`src/rtl/fft_pkg.sv`:
```
`default_nettype none
// ============================================================================
// Module      : fft_pkg
// Description : Shared FSM state codes, default twiddle ROM base address and a
//               log2 helper for the FFT twiddle sequencer.
// Revision    : 1.0 - initial release
// ============================================================================
package fft_pkg;

    localparam logic [1:0] c_ST_IDLE  = 2'd0;
    localparam logic [1:0] c_ST_RUN   = 2'd1;
    localparam logic [1:0] c_ST_GAP   = 2'd2;
    localparam logic [1:0] c_ST_DRAIN = 2'd3;

    localparam int TW_BASE_DEF = 0;

    // Ceiling log2; also used at elaboration time to size ports.
    function automatic int clog2(input int v);
        int r;
        r = 0;
        while ((1 << r) < v) r++;
        return r;
    endfunction

endpackage
`default_nettype wire

```
`src/rtl/fft_bfly_index_gen.sv`:
```
`default_nettype none
// ============================================================================
// Module      : fft_bfly_index_gen
// Description : Combinational radix-2 DIT butterfly addressing: (stage, bfly)
//               -> twiddle index k and operand indices idx_a / idx_b.
// Revision    : 1.0 - initial release
// ============================================================================
module fft_bfly_index_gen
    import fft_pkg::*;
#(
    parameter int N_POINTS = 8
) (
    input  logic [clog2(clog2(N_POINTS)+1)-1:0] i_stage,
    input  logic [clog2(N_POINTS)-2:0]          i_bfly,
    output logic [clog2(N_POINTS)-1:0]          o_k,
    output logic [clog2(N_POINTS)-1:0]          o_idx_a,
    output logic [clog2(N_POINTS)-1:0]          o_idx_b
);

    localparam int L  = clog2(N_POINTS);
    localparam int SW = clog2(L + 1);

    logic [L-1:0]  w_b;
    logic [L-1:0]  w_half;
    logic [L-1:0]  w_p;
    logic [L-1:0]  w_j;
    logic [SW-1:0] w_sh;

    // half = 2^s, p = b mod half, j = b / half
    always_comb begin
        w_b     = {1'b0, i_bfly};
        w_half  = L'(1) << i_stage;
        w_p     = w_b & (w_half - L'(1));
        w_j     = w_b >> i_stage;
        w_sh    = SW'(L - 1) - i_stage;
        o_k     = w_p << w_sh;
        o_idx_a = (w_j << (i_stage + SW'(1))) | w_p;
        o_idx_b = o_idx_a + w_half;
    end

endmodule
`default_nettype wire

```
`src/rtl/fft_twiddle_seq.sv`:
```
`default_nettype none
// ============================================================================
// Module      : fft_twiddle_seq
// Description : Twiddle ROM address / butterfly index sequencer with a
//               valid/ready output aligned to the 1-cycle ROM latency.
//               Define FFT_TW_SEQ_STAGE_GAP_EN for a one-cycle bubble between
//               stages (ping-pong buffer swap).
// Revision    : 1.0 - initial release
// ============================================================================
module fft_twiddle_seq
    import fft_pkg::*;
#(
    parameter int N_POINTS = 8,
    parameter int ADDR_W   = 5,
    parameter int TW_BASE  = TW_BASE_DEF
) (
    input  logic                                 clk,
    input  logic                                 rst,
    input  logic                                 start,
    input  logic                                 abort,
    output logic [ADDR_W-1:0]                    rom_addr,
    output logic                                 tw_valid,
    input  logic                                 tw_ready,
    output logic [clog2(N_POINTS)-1:0]           idx_a,
    output logic [clog2(N_POINTS)-1:0]           idx_b,
    output logic [clog2(clog2(N_POINTS)+1)-1:0]  stage,
    output logic                                 busy,
    output logic                                 done,
    output logic                                 stage_done
);

    localparam int L  = clog2(N_POINTS);
    localparam int SW = clog2(L + 1);
    localparam int BW = L - 1;
    localparam logic [BW-1:0] c_B_LAST = BW'(N_POINTS / 2 - 1);
    localparam logic [SW-1:0] c_S_LAST = SW'(L - 1);

    logic [1:0]        r_state;
    logic [SW-1:0]     r_s;
    logic [BW-1:0]     r_b;
    // Pending slot: address issued to the ROM, data not yet presented.
    logic              r_pend_v;
    logic              r_pend_last;
    logic              r_pend_fin;
    logic [L-1:0]      r_pend_a;
    logic [L-1:0]      r_pend_b;
    logic [SW-1:0]     r_pend_st;
    logic [ADDR_W-1:0] r_addr;
    // Output slot: item currently presented with ROM data.
    logic              r_valid;
    logic              r_last;
    logic              r_fin;
    logic [L-1:0]      r_idx_a;
    logic [L-1:0]      r_idx_b;
    logic [SW-1:0]     r_stage;
    logic [ADDR_W-1:0] r_addr_o;

    logic [L-1:0]      w_k;
    logic [L-1:0]      w_a;
    logic [L-1:0]      w_b_idx;
    logic              w_adv;
    logic              w_acc;
    logic              w_stage_done;
    logic              w_done;
    logic              w_last_b;
    logic              w_last_s;
    logic              w_hold;
    logic              w_gap_go;
    logic              w_issue;

    fft_bfly_index_gen #(
        .N_POINTS (N_POINTS)
    ) u_idx (
        .i_stage  (r_s),
        .i_bfly   (r_b),
        .o_k      (w_k),
        .o_idx_a  (w_a),
        .o_idx_b  (w_b_idx)
    );

    assign w_adv        = !r_valid || tw_ready;
    assign w_acc        = r_valid && tw_ready;
    assign w_stage_done = w_acc && r_last && !abort;
    assign w_done       = w_stage_done && r_fin;
    assign w_last_b     = (r_b == c_B_LAST);
    assign w_last_s     = (r_s == c_S_LAST);

`ifdef FFT_TW_SEQ_STAGE_GAP_EN
    // First item of a new stage waits until the previous stage is fully accepted.
    assign w_hold   = (r_state == c_ST_RUN) && (r_b == '0) && (r_s != '0) && !w_stage_done;
    assign w_gap_go = w_stage_done;
`else
    assign w_hold   = 1'b0;
    assign w_gap_go = 1'b0;
`endif

    assign w_issue = w_adv && !abort &&
                     (((r_state == c_ST_IDLE) && start) ||
                      (((r_state == c_ST_RUN) || (r_state == c_ST_GAP)) && !w_hold));

    always_ff @(posedge clk) begin
        if (rst) begin
            r_state     <= c_ST_IDLE;
            r_s         <= '0;
            r_b         <= '0;
            r_pend_v    <= 1'b0;
            r_pend_last <= 1'b0;
            r_pend_fin  <= 1'b0;
            r_pend_a    <= '0;
            r_pend_b    <= '0;
            r_pend_st   <= '0;
            r_addr      <= ADDR_W'(TW_BASE);
            r_valid     <= 1'b0;
            r_last      <= 1'b0;
            r_fin       <= 1'b0;
            r_idx_a     <= '0;
            r_idx_b     <= '0;
            r_stage     <= '0;
            r_addr_o    <= ADDR_W'(TW_BASE);
        end else if (abort) begin
            r_state  <= c_ST_IDLE;
            r_s      <= '0;
            r_b      <= '0;
            r_pend_v <= 1'b0;
            r_valid  <= 1'b0;
            r_addr   <= ADDR_W'(TW_BASE);
        end else begin
            if (w_adv) begin
                r_valid  <= r_pend_v;
                r_last   <= r_pend_last;
                r_fin    <= r_pend_fin;
                r_idx_a  <= r_pend_a;
                r_idx_b  <= r_pend_b;
                r_stage  <= r_pend_st;
                r_addr_o <= r_addr;
                r_pend_v <= 1'b0;
            end
            if (w_issue) begin
                r_pend_v    <= 1'b1;
                r_pend_last <= w_last_b;
                r_pend_fin  <= w_last_b && w_last_s;
                r_pend_a    <= w_a;
                r_pend_b    <= w_b_idx;
                r_pend_st   <= r_s;
                r_addr      <= ADDR_W'(TW_BASE) + ADDR_W'(w_k);
                if (w_last_b) begin
                    r_b <= '0;
                    r_s <= r_s + SW'(1);
                end else begin
                    r_b <= r_b + BW'(1);
                end
            end
            case (r_state)
                c_ST_IDLE: begin
                    if (w_issue) r_state <= c_ST_RUN;
                end
                c_ST_RUN: begin
                    if (w_issue && w_last_b && w_last_s) r_state <= c_ST_DRAIN;
                    else if (w_gap_go)                   r_state <= c_ST_GAP;
                end
                c_ST_GAP: begin
                    r_state <= c_ST_RUN;
                end
                c_ST_DRAIN: begin
                    if (w_done) begin
                        r_state <= c_ST_IDLE;
                        r_s     <= '0;
                        r_b     <= '0;
                        r_addr  <= ADDR_W'(TW_BASE);
                    end
                end
                default: r_state <= c_ST_IDLE;
            endcase
        end
    end

    // While stalled the ROM re-reads the presented address so its data holds.
    assign rom_addr   = (r_valid && !tw_ready) ? r_addr_o : r_addr;
    assign tw_valid   = r_valid;
    assign idx_a      = r_idx_a;
    assign idx_b      = r_idx_b;
    assign stage      = r_stage;
    assign busy       = (r_state != c_ST_IDLE);
    assign done       = w_done;
    assign stage_done = w_stage_done;

endmodule
`default_nettype wire

```
`config.mk`:
```
export PLATFORM = asap7
export DESIGN_NAME = fft_twiddle_seq
export DESIGN_NICKNAME = d
export VERILOG_FILES = /design/src/rtl/fft_pkg.sv /design/src/rtl/fft_bfly_index_gen.sv /design/src/rtl/fft_twiddle_seq.sv
export SDC_FILE = /design/constraint.sdc
export NUM_CORES = 1
export LEC_CHECK = 0
export ABC_AREA = 1
export BUFFER_PORTS_ARGS = -buffer_cell BUFx2_ASAP7_75t_R
export CAP_MARGIN = 20
export CORE_MARGIN = 2
export CORE_UTILIZATION = 50
export CORNER = BC
export CTS_CLUSTER_DIAMETER = 30
export CTS_CLUSTER_SIZE = 16
export DETAILED_ROUTE_END_ITERATION = 10
export HOLD_SLACK_MARGIN = 12.0
export PLACE_DENSITY_LB_ADDON = 0.05
export SYNTH_ARGS = -nofsm -noshare
export SYNTH_HDL_FRONTEND = slang
export SYNTH_HIERARCHICAL = 1
export SYNTH_MINIMUM_KEEP_SIZE = 0
export SYNTH_SLANG_ARGS = --single-unit
```
`constraint.sdc`:
```
# times in ps, capacitances in fF
create_clock -name clk -period 195 [get_ports clk]
set_input_delay 29.25 -clock clk [delete_from_list [all_inputs] [get_ports clk]]
set_output_delay 29.25 -clock clk [all_outputs]
set_load 2 [all_outputs]
```
==> results of run 1 <==
cell usage in the layout, fill, tap and decap left out, drive strengths merged, types with 4 or more instances in the layout:
| cell | Yosys | final |
|---|---|---|
| DFFHQN | 38 | 38 |
| NAND2 | 22 | 22 |
| NOR2 | 39 | 40 |
| AOI21 | 18 | 18 |
| NOR3 | 5 | 5 |
| BUF | 8 | 35 |
| AND3 | 5 | 5 |
| OA21 | 13 | 13 |
| AO21 | 26 | 26 |
| OAI21 | 4 | 4 |
| INV | 38 | 38 |
layout make-up:
class,count,area share [%]
multi-input cells,140,45.1
flip-flops and latches,38,34.9
repair buffers,27,6.83
inverters,38,5.68
well taps,54,4.95
clock buffers,8,2.47
tie cells,1,0.137
critical path, stage by stage (launching register included):
cell	delay, ps
DFFHQNx2	56
NOR2x2	23
NOR2x1	11
AO21x1	17
BUFx3	14
metal layers:
metal	up-vias	part of all wire (%)	track usage, %
M2	861	46	9.65
M1	754	-	-
M7	-	0	0
M5	0	2.1	1.35
M3	50	46	7.76
M6	0	0	0
M4	18	5.2	1.28
where the power goes:
part | internal, mW | switching (mW) | total (mW)
Sequential | 0.307 | 0.00987 | 0.317
Combinational | 0.0342 | 0.0479 | 0.0821
Clock | 0.0879 | 0.0965 | 0.184
state kept, by name, summed over array words and instances (netlist names):
| register | cells |
|---|---|
| idx_a | 3 |
| idx_b | 3 |
| r_addr | 5 |
| r_addr_o | 5 |
| r_b | 2 |
| r_fin | 1 |
| r_last | 1 |
| r_pend_a | 3 |
| r_pend_b | 3 |
| r_pend_fin | 1 |
| r_pend_last | 1 |
| r_pend_st | 2 |
| r_pend_v | 1 |
| r_s | 2 |
| r_state | 2 |
| stage | 2 |
| tw_valid | 1 |
per-stage QoR:
stage	worst slack [ps]	power (mW)
floorplan	27.1	0.395
global placement	18.5	0.410
detailed placement	16.5	0.411
CTS	3.18	0.587
global route	-1.07	0.600
finish	5.48	0.584
cell families after synthesis:
group / count (synthesis) / share of synthesized area, %
DFF: 38 / 39.9
AOI/OAI and AO/OA: 61 / 22.2
and+or+nand+nor: 78 / 29.1
other: 1 / 0.157
buffers and inverters: 46 / 8.70
timing repair:
item	CTS	global route
setup buffers	0	0
pin swaps	0	1
resized for setup	0	6
hold buffers	1	0
cloned	0	1
hold endpoints to repair	1	0
endpoints found under the setup margin	5	5
how the worst max path moves through the flow:
stage / from / endpoint / slack [ps] / cells after the start
6_report: tw_valid$_SDFFE_PP0P_ / rom_addr[4] / 5 / 4
5_1_grt: tw_valid$_SDFFE_PP0P_ / rom_addr[3] / -1 / 4
4_1_cts: tw_valid$_SDFFE_PP0P_ / rom_addr[4] / 3 / 4
3_5_place_dp: r_state[1]$_SDFFE_PP0P_ / r_pend_b[1]$_SDFFE_PP0P_ / 16 / 6
3_3_place_gp: r_state[1]$_SDFFE_PP0P_ / r_pend_a[1]$_SDFFE_PP0P_ / 19 / 6
2_1_floorplan: r_state[1]$_SDFFE_PP0P_ / r_pend_fin$_SDFFE_PP0P_ / 27 / 6
==> flow_summary_export.csv, run 1 <==
group,metric,value,unit
outcome,status,"complete, no violations",
routing,wl_m2,195,um
worst_setup_path,critical_path_arrival,160,ps
floorplanning,dieArea,131,um^2
floorplanning,die_h,11.5,um
sta,rsz0062_at_grt,"true",
worst_setup_path,worstPathMaxFanout,6,
global_route,grt_pass1_wl,721,um
sta,fmax,5280,MHz
layout,final_cells,306,
worst_setup_path,worstReg2RegEnd,"r_addr[1]$_SDFF_PP0_",
global_route,track_usage,4.12,%
floorplanning,rows,27,
global_route,grt_pass1_vias,1638,
run,cap_violations,0,
sta,finalCritPeriodShare,97.2,%
worst_hold_path,whs_endpoint,"r_pend_v$_SDFFE_PP0P_",
clock_network,numClockSinks,38,
routing,drtPass1Iterations,2,
routing,route.final.wire_length,424,um
sta,skew,3.55,ps
routing,wl_m3,197,um
layout,area_delta_synth_final,14.5,%
floorplanning,coreArea,53.9,um^2
layout,nets,256,
floorplanning,initial_core_util,51.6,%
power_and_ir_drop,cellPowerDensity,18300,nW/um^2
worst_hold_path,hold_depth,3,
synth,ys.flop_type,"DFFHQNx1",
power_and_ir_drop,p_leak,18.3,nW
clock_network,clkTransAtPathRegs,24,ps
placement,placed_cell_area,30.9,um^2
clock_network,clk_latency,39,ps
synth,async_flop_share,0,%
routing,drcViolationCount,0,
layout,fillers,324,
sta,fin_crit,190,ps
synth,synth-seq-cells,38,
worst_setup_path,critical_path.startpoint_type,"flop",
placement,hpwl,324,um
worst_hold_path,hold_path.class,"input port to flop",
floorplanning,io_pins,22,
worst_setup_path,required,166,ps
worst_setup_path,crit_path_end_kind,"output pin",
sta,hold_viol,0,
layout,regArea,11.1,um^2
synth,synth_common_cells,"DFFHQNx1, INVx1, NOR2x1, AO21x1",
sta,setup_viol,0,
layout,utilization,59.0,%
synth,synth_top_cell_area_share,39.9,%
global_route,overflow,0,
clock_network,clockBufferDepth,2,
clock_network,cts_tree,"built",
placement,io_buffers,21,
clock_network,cts-root-buf,"BUFx2",
synth,synthesis.nets,229,
layout,stdcell_area,31.8,um^2
power_and_ir_drop,ir_worst_vdd,3.69,mV
routing,vias,1683,
sta,hold_ws,18.5,ps
sta,final_max_slew_viol_count,0,
clock_network,h-tree-depth,2,
routing,ant_nets,0,
global_route,grt_max_degree,21,
synth,yosysWarnings,33,
worst_setup_path,reg2reg_from,"tw_valid$_SDFFE_PP0P_",
sta,tightest_slew,60.3,ps
floorplanning,die_w,11.5,um
routing,wl_m4,22,um
worst_setup_path,reg2reg_slack,11,ps
synth,yosysTopAreaCell,"DFFHQNx1",
synth,yosysSeqAreaShare,39.9,%
layout,drive_gt1_share,27.8,%
sta,slew_headroom,81.2,%
placement,dpl.cell_count,297,
worst_hold_path,hold_path.startpoint,"abort",
synth,syn_area,27.8,um^2
clock_network,cts-buffers-inserted,5,
synth,synthCells,224,
sta,setup_tns,0,ps
placement,gp_congestion,0.529,
worst_setup_path,reg2regPathDepth,6,
layout,multiInputGateArea,14.3,um^2
layout,insertedDiodeCount,0,
routing,drt-vias-per-instance,5.50,
synth,synth_area_per_cell,0.124,um^2
routing,drt_iter0_markers,47,
worst_setup_path,crit_type,"flop to output pin",
routing,wire_per_inst,1.39,um
synth,yosysMostFrequentCell,"DFFHQNx1",
synth,ys_types,22,
synth,synthTopCellsByArea,"DFFHQNx1, NOR2x1, AO21x1, AOI21x1, NAND2x1",
(Power assumes the default switching activity.)
==> run 2, diff against run 1 <==
--- a/config.mk
+++ b/config.mk
@@ -5,7 +5,6 @@
 export SDC_FILE = /design/constraint.sdc
 export NUM_CORES = 1
 export LEC_CHECK = 0
-export ABC_AREA = 1
 export BUFFER_PORTS_ARGS = -buffer_cell BUFx2_ASAP7_75t_R
 export CAP_MARGIN = 20
 export CORE_MARGIN = 2
==> run 2 against run 1 <==
Compared with the run above:
- combinational power is 19% lower
- total power decreased by 3.2%
- sequential share of layout area up 2.6 points
- setup slack gained 0.66 ps
- critical path type unchanged
==> flow_summary_export.csv, run 2 <==
group,metric,value,unit
outcome,status,"complete, no violations",
layout,final_cells,280,
run,cap_violations,0,
synth,synthCells,204,
sta,final_max_slew_viol_count,0,
sta,skew,2.96,ps
synth,synthesis.nets,209,
sta,rsz0062_at_grt,"true",
layout,drive_gt1_share,43.0,%
worst_setup_path,reg2regPathDepth,4,
synth,synth_area_per_cell,0.128,um^2
layout,multiInputGateArea,12.6,um^2
floorplanning,die_w,11.2,um
placement,dpl.cell_count,267,
layout,stdcell_area,29.6,um^2
routing,ant_nets,0,
sta,setup_viol,0,
layout,fillers,276,
routing,drt-vias-per-instance,6.19,
layout,nets,232,
worst_setup_path,crit_type,"flop to output pin",
sta,slew_headroom,69.5,%
placement,placed_cell_area,28.3,um^2
synth,async_flop_share,0,%
global_route,m2_usage,9.22,%
layout,insertedDiodeCount,0,
synth,synth-seq-cells,38,
routing,route.final.wire_length,436,um
clock_network,cts_tree,"built",
worst_setup_path,critical_path.startpoint_type,"flop",
layout,final_cell_mix,"DFFHQNx1, BUFx2, INVx1, OA211x2, NAND2x1",
synth,synthTopCellsByArea,"DFFHQNx1, OA211x2, NAND2x1, OA21x2, INVx1",
floorplanning,rows,26,
routing,vias,1734,
synth,synth_common_cells,"DFFHQNx1, INVx1, OA211x2, NAND2x1, OA21x2",
floorplanning,die_h,11.2,um
layout,biggestRegsByFlops,"r_addr (5), r_addr_o (5)",
floorplanning,io_pins,22,
clock_network,clk_latency,38,ps
placement,gp_congestion,0.524,
layout,regArea,11.1,um^2
routing,drt_iter0_markers,31,
synth,syn_area,26.2,um^2
power_and_ir_drop,cellPowerDensity,19100,nW/um^2
placement,place_ws,21.5,ps
worst_setup_path,reg2reg_from,"tw_valid$_SDFFE_PP0P_",
layout,final_common_cell,"DFFHQNx1",
layout,area_delta_synth_final,13.2,%
clock_network,h-tree-depth,2,
global_route,track_usage,4.43,%
clock_network,clkTransAtPathRegs,25,ps
routing,wire_per_inst,1.56,um
clock_network,cts-buffers-inserted,5,
worst_setup_path,worstReg2RegEnd,"r_pend_b[0]$_SDFFE_PP0P_",
worst_hold_path,hold_path.startpoint,"rst",
sta,hold_viol,0,
clock_network,numClockSinks,38,
floorplanning,dieArea,126,um^2
sta,finalCritPeriodShare,96.9,%
sta,fmax,5290,MHz
global_route,grt_util_m3,8.49,%
worst_hold_path,hold_path.class,"input port to flop",
worst_setup_path,reg2reg_slack,18,ps
floorplanning,coreArea,50.0,um^2
global_route,grt_pass1_vias,1600,
sta,fin_crit,189,ps
global_route,grt_max_degree,25,
synth,yosysMostFrequentCell,"DFFHQNx1",
worst_hold_path,hold_depth,3,
global_route,grt_pass1_wl,725,um
power_and_ir_drop,p_total,0.565,mW
placement,hpwl,317,um
sta,tightest_slew,97.5,ps
clock_network,clockBufferDepth,2,
clock_network,cts-root-buf,"BUFx2",
floorplanning,initial_core_util,52.3,%
synth,ys.flop_type,"DFFHQNx1",
routing,drtPass1Iterations,2,
worst_setup_path,required,166,ps
synth,yosysWarnings,33,
sta,fin_ws,6.14,ps
synth,ys_types,28,
synth,yosysTopAreaCell,"DFFHQNx1",
power_and_ir_drop,p_leak,19.3,nW
routing,drcViolationCount,0,
worst_setup_path,critical_path_arrival,160,ps
worst_setup_path,crit_path_end_kind,"output pin",
global_route,overflow,0,
worst_setup_path,worstPathMaxFanout,6,
worst_hold_path,whs_endpoint,"r_pend_v$_SDFFE_PP0P_",
placement,io_buffers,21,
synth,synth_top_cell_area_share,42.4,%
synth,yosysSeqAreaShare,42.4,%
global_route,gr-usage-m4,2.76,%
global_route,busiest_layer,"M2",
power_and_ir_drop,ir_worst_vdd,3.45,mV
-- run 2: changes by cell type in the layout (fill, tap and decap cells not counted), sizes merged, moves of 6 or more --
cell,before,now
NOR2,40,7
AND3,5,11
INV,38,31
AO21,26,7
OA21,13,19
OA211,0,27
AOI21,18,1
-- run 2: final cells by class --
cell class                 instances  area share (%)
timing repair buffer              28            7.19
tie                                1           0.148
multi-input combinational        122            42.4
inverter                          31            5.02
tap                               52            5.12
sequential                        38            37.5
clock buffer                       8            2.66
-- run 2: stage by stage --
stage	util (%)	TNS, ps	hold slack, ps
final	59.2	0	13.6
after global routing	59.2	-2.15	12.1
after CTS	58.8	0	12.5
after detailed placement	56.6	0	42.9
after global placement	56.6	0	43.1
after floorplan	-	0	24.0
-- run 2: worst max path at each step --
stage / start / to / slack, ps / depth (start not counted)
after floorplan: r_state[1]$_SDFFE_PP0P_ / r_pend_st[0]$_SDFFE_PP0P_ / 27 / 6
after global placement: r_state[1]$_SDFFE_PP0P_ / r_s[1]$_SDFF_PP0_ / 23 / 6
after detailed placement: r_state[1]$_SDFFE_PP0P_ / r_s[1]$_SDFF_PP0_ / 21 / 6
after CTS: tw_valid$_SDFFE_PP0P_ / rom_addr[1] / 2 / 4
after global routing: tw_valid$_SDFFE_PP0P_ / done / -2 / 3
final: tw_valid$_SDFFE_PP0P_ / rom_addr[1] / 6 / 4
-- run 2: kinds of logic after synthesis --
family / count (synthesis) / synth area share (%)
buf+inv: 44 / 10.0
flops: 38 / 42.4
simple gates: 56 / 19.8
other cells: 1 / 0.167
compound gates: 65 / 27.6
-- run 2: timing repair --
item                       CTS  global route
cloned                       0             1
hold buffers                 3             0
setup endpoints to repair    5             5
hold endpoints to repair     2             0
setup buffers                0             1
resized for setup            2             2
pin swaps                    0             2
-- run 2: power by group --
part | switching [mW] | leakage, nW | total [mW] | internal, mW
Combinational | 0.0344 | 12.5 | 0.0661 | 0.0317
Sequential | 0.00890 | 6.24 | 0.315 | 0.306
Clock | 0.0959 | 0.576 | 0.184 | 0.0879
Total | 0.139 | 19.3 | 0.565 | 0.426
-- run 2: worst max-delay path, cell delays in order, from the launching register on --
cell      delay, ps
DFFHQNx2         56
NOR2x2           20
NAND2x1          11
OA21x2           16
BUFx2            15
-- run 2: metal layers --
layer | wire [um] | up-vias
M3 | 201 | 60
M7 | 0 | -
M2 | 189 | 934
M5 | 7 | 0
M6 | 0 | 0
M1 | - | 729
M4 | 37 | 11
==> run 3, diff against run 2 <==
--- a/config.mk
+++ b/config.mk
@@ -7,7 +7,7 @@
 export LEC_CHECK = 0
 export BUFFER_PORTS_ARGS = -buffer_cell BUFx2_ASAP7_75t_R
 export CAP_MARGIN = 20
-export CORE_MARGIN = 2
+export CORE_MARGIN = 2.5
 export CORE_UTILIZATION = 50
 export CORNER = BC
 export CTS_CLUSTER_DIAMETER = 30
==> run 3 against run 2 <==
Compared with the run above:
- first-iteration DRC count rose by 19%
- total power rose by 2.7%
- count of clock-buffer cells in the layout fell by 1
- core utilization fell by 0.16 points
- global-route usage fell by 0.71 points
- sequential share of layout area fell by 0.18 points
- non-clock buffer count rose by 1
- critical path depth did not move
- clock power rose by 8%
- clock skew rose by 0.31 ps
- via count fell by 1.3%
- critical path type unchanged
- critical endpoint is now rom_addr[2]
==> flow_summary_export.csv, run 3 (synthesized netlist as in run 2, its figures left out) <==
group,metric,value,unit
routing,vias,1711,
sta,slew_headroom,71.3,%
global_route,overflow,0,
worst_setup_path,worstPathMaxFanout,6,
floorplanning,io_pins,22,
layout,drive_gt1_share,43.0,%
sta,rsz0062_at_grt,"true",
placement,hpwl,340,um
worst_setup_path,required,166,ps
global_route,grt_pass1_wl,743,um
worst_setup_path,crit_chain,"NOR2x2 > NAND2x1 > OA21x2 > BUFx2",
sta,hold_ws,13.5,ps
layout,area_delta_synth_final,13.8,%
sta,skew,3.27,ps
sta,setup_viol,0,
worst_setup_path,reg2regPathDepth,4,
clock_network,cts-buffers-inserted,5,
worst_setup_path,critical_path.startpoint_type,"flop",
outcome,status,"complete, no violations",
clock_network,cts_tree,"built",
global_route,grt_max_degree,25,
layout,biggestRegsByFlops,"r_addr (5), r_addr_o (5)",
layout,final_common_cell,"DFFHQNx1",
power_and_ir_drop,p_leak,19.6,nW
sta,fmax,5300,MHz
global_route,track_usage,3.72,%
clock_network,clk_latency,38,ps
sta,finalCritPeriodShare,96.7,%
sta,final_max_slew_viol_count,0,
routing,wire_per_inst,1.61,um
layout,nets,233,
worst_hold_path,hold_depth,3,
clock_network,clockBufferDepth,2,
worst_setup_path,crit_path_end_kind,"output pin",
worst_hold_path,hold_path.class,"input port to flop",
power_and_ir_drop,swShare,23.8,%
floorplanning,dieArea,150,um^2
worst_setup_path,slowest_delay,57,ps
power_and_ir_drop,switchingPower,0.138,mW
floorplanning,rows,26,
placement,gp_congestion,0.517,
floorplanning,coreArea,50.4,um^2
routing,drtPass1Iterations,3,
power_and_ir_drop,cellPowerDensity,19500,nW/um^2
sta,hold_viol,0,
routing,ant_nets,0,
routing,drt-vias-per-instance,6.11,
power_and_ir_drop,seqPwrFrac,54.3,%
clock_network,h-tree-depth,2,
run,cap_violations,0,
sta,tightest_slew,91.7,ps
routing,route.final.wire_length,450,um
floorplanning,die_h,12.2,um
routing,drcViolationCount,0,
power_and_ir_drop,combPwrFrac,11.5,%
worst_setup_path,crit_type,"flop to output pin",
layout,utilization,59.0,%
worst_setup_path,critical_path_arrival,159,ps
clock_network,cts-root-buf,"BUFx2",
placement,io_buffers,21,
worst_setup_path,critPathSlowestCell,"DFFHQNx2",
routing,drt_iter0_markers,37,
power_and_ir_drop,p_int,0.442,mW
power_and_ir_drop,ir_worst_vdd,4.24,mV
clock_network,numClockSinks,38,
power_and_ir_drop,pwr-share-clk,34.2,%
clock_network,clkTransAtPathRegs,24,ps
layout,insertedDiodeCount,0,
floorplanning,initial_core_util,51.9,%
global_route,grt_pass1_vias,1652,
floorplanning,die_w,12.2,um
sta,fin_crit,189,ps
layout,final_cell_mix,"DFFHQNx1, INVx1, OA211x2, BUFx2, NAND2x1",
[run 3: cell types whose count changed in the layout (fill, tap and decap cells not counted)]
cell,before,now
BUFx3,6,8
BUFx12,1,2
BUFx4f,1,0
BUFx2,28,26
[run 3: final cells by class]
cell class | count | area [um^2]
Clock buffer | 7 | 0.831
Sequential cell | 38 | 11.1
Tie cell | 1 | 0.0437
Fill cell | 277 | 20.7
Timing Repair Buffer | 29 | 2.23
Inverter | 31 | 1.49
Tap cell | 52 | 1.52
Multi-Input combinational cell | 122 | 12.6
[run 3: repair_timing]
action                                  4_1_cts  5_1_grt
pin swaps                                     0        2
resized for setup                             2        4
setup buffers                                 0        0
gates cloned                                  0        1
endpoints found under the setup margin        5        5
hold buffers                                  3        1
endpoints found under the hold margin         2        1
[run 3: path summary, 6_finish.rpt]
path | end | start | slack, ps
worst max-delay path | rom_addr[2] | tw_valid$_SDFFE_PP0P_ | 6
worst min-delay path | r_pend_v$_SDFFE_PP0P_ | rst | 13
worst max register to register | r_pend_b[1]$_SDFFE_PP0P_ | tw_valid$_SDFFE_PP0P_ | 17
worst min register to register | r_addr[3]$_SDFF_PP0_ | r_addr[3]$_SDFF_PP0_ | 44
[run 3: metal layers]
| metal | global-route usage, % | up-vias | wire length, um |
|---|---|---|---|
| M7 | 0 | - | 0 |
| M6 | 0 | 0 | 0 |
| M5 | 1.03 | 0 | 10 |
| M4 | 1.97 | 13 | 43 |
| M3 | 7.02 | 81 | 203 |
| M2 | 8.07 | 887 | 192 |
| M1 | - | 730 | - |
[run 3: power groups by stage]
stage	Clock (mW)	Combinational [mW]	Sequential [mW]
after floorplan	0	0.0558	0.326
after global placement	0	0.0639	0.326
after global routing	0.209	0.0707	0.316
after CTS	0.201	0.0664	0.315
final	0.198	0.0664	0.315
after detailed placement	0	0.0648	0.327
[run 3: metrics by stage]
| stage | total power [mW] | instance area, um^2 | setup TNS [ps] | setup WS (ps) | cells |
|---|---|---|---|---|---|
| after floorplan | 0.382 | 26.2 | 0 | 27.1 | 204 |
| after detailed placement | 0.391 | 28.4 | 0 | 21.3 | 268 |
| after global routing | 0.595 | 29.8 | -0.946 | -0.946 | 280 |
| final | 0.580 | 29.8 | 0 | 6.47 | 280 |
| after CTS | 0.583 | 29.5 | 0 | 2.10 | 278 |
| after global placement | 0.390 | 28.4 | 0 | 23.1 | 268 |
[run 3: worst max-delay path: cells and delay by family, from the launching register on]
family                 cells  cell delay (ps)
flip-flops                 1               57
AND/OR/NAND/NOR            2               32
AO/OA/AOI/OAI              1               16
buffers and inverters      1               15
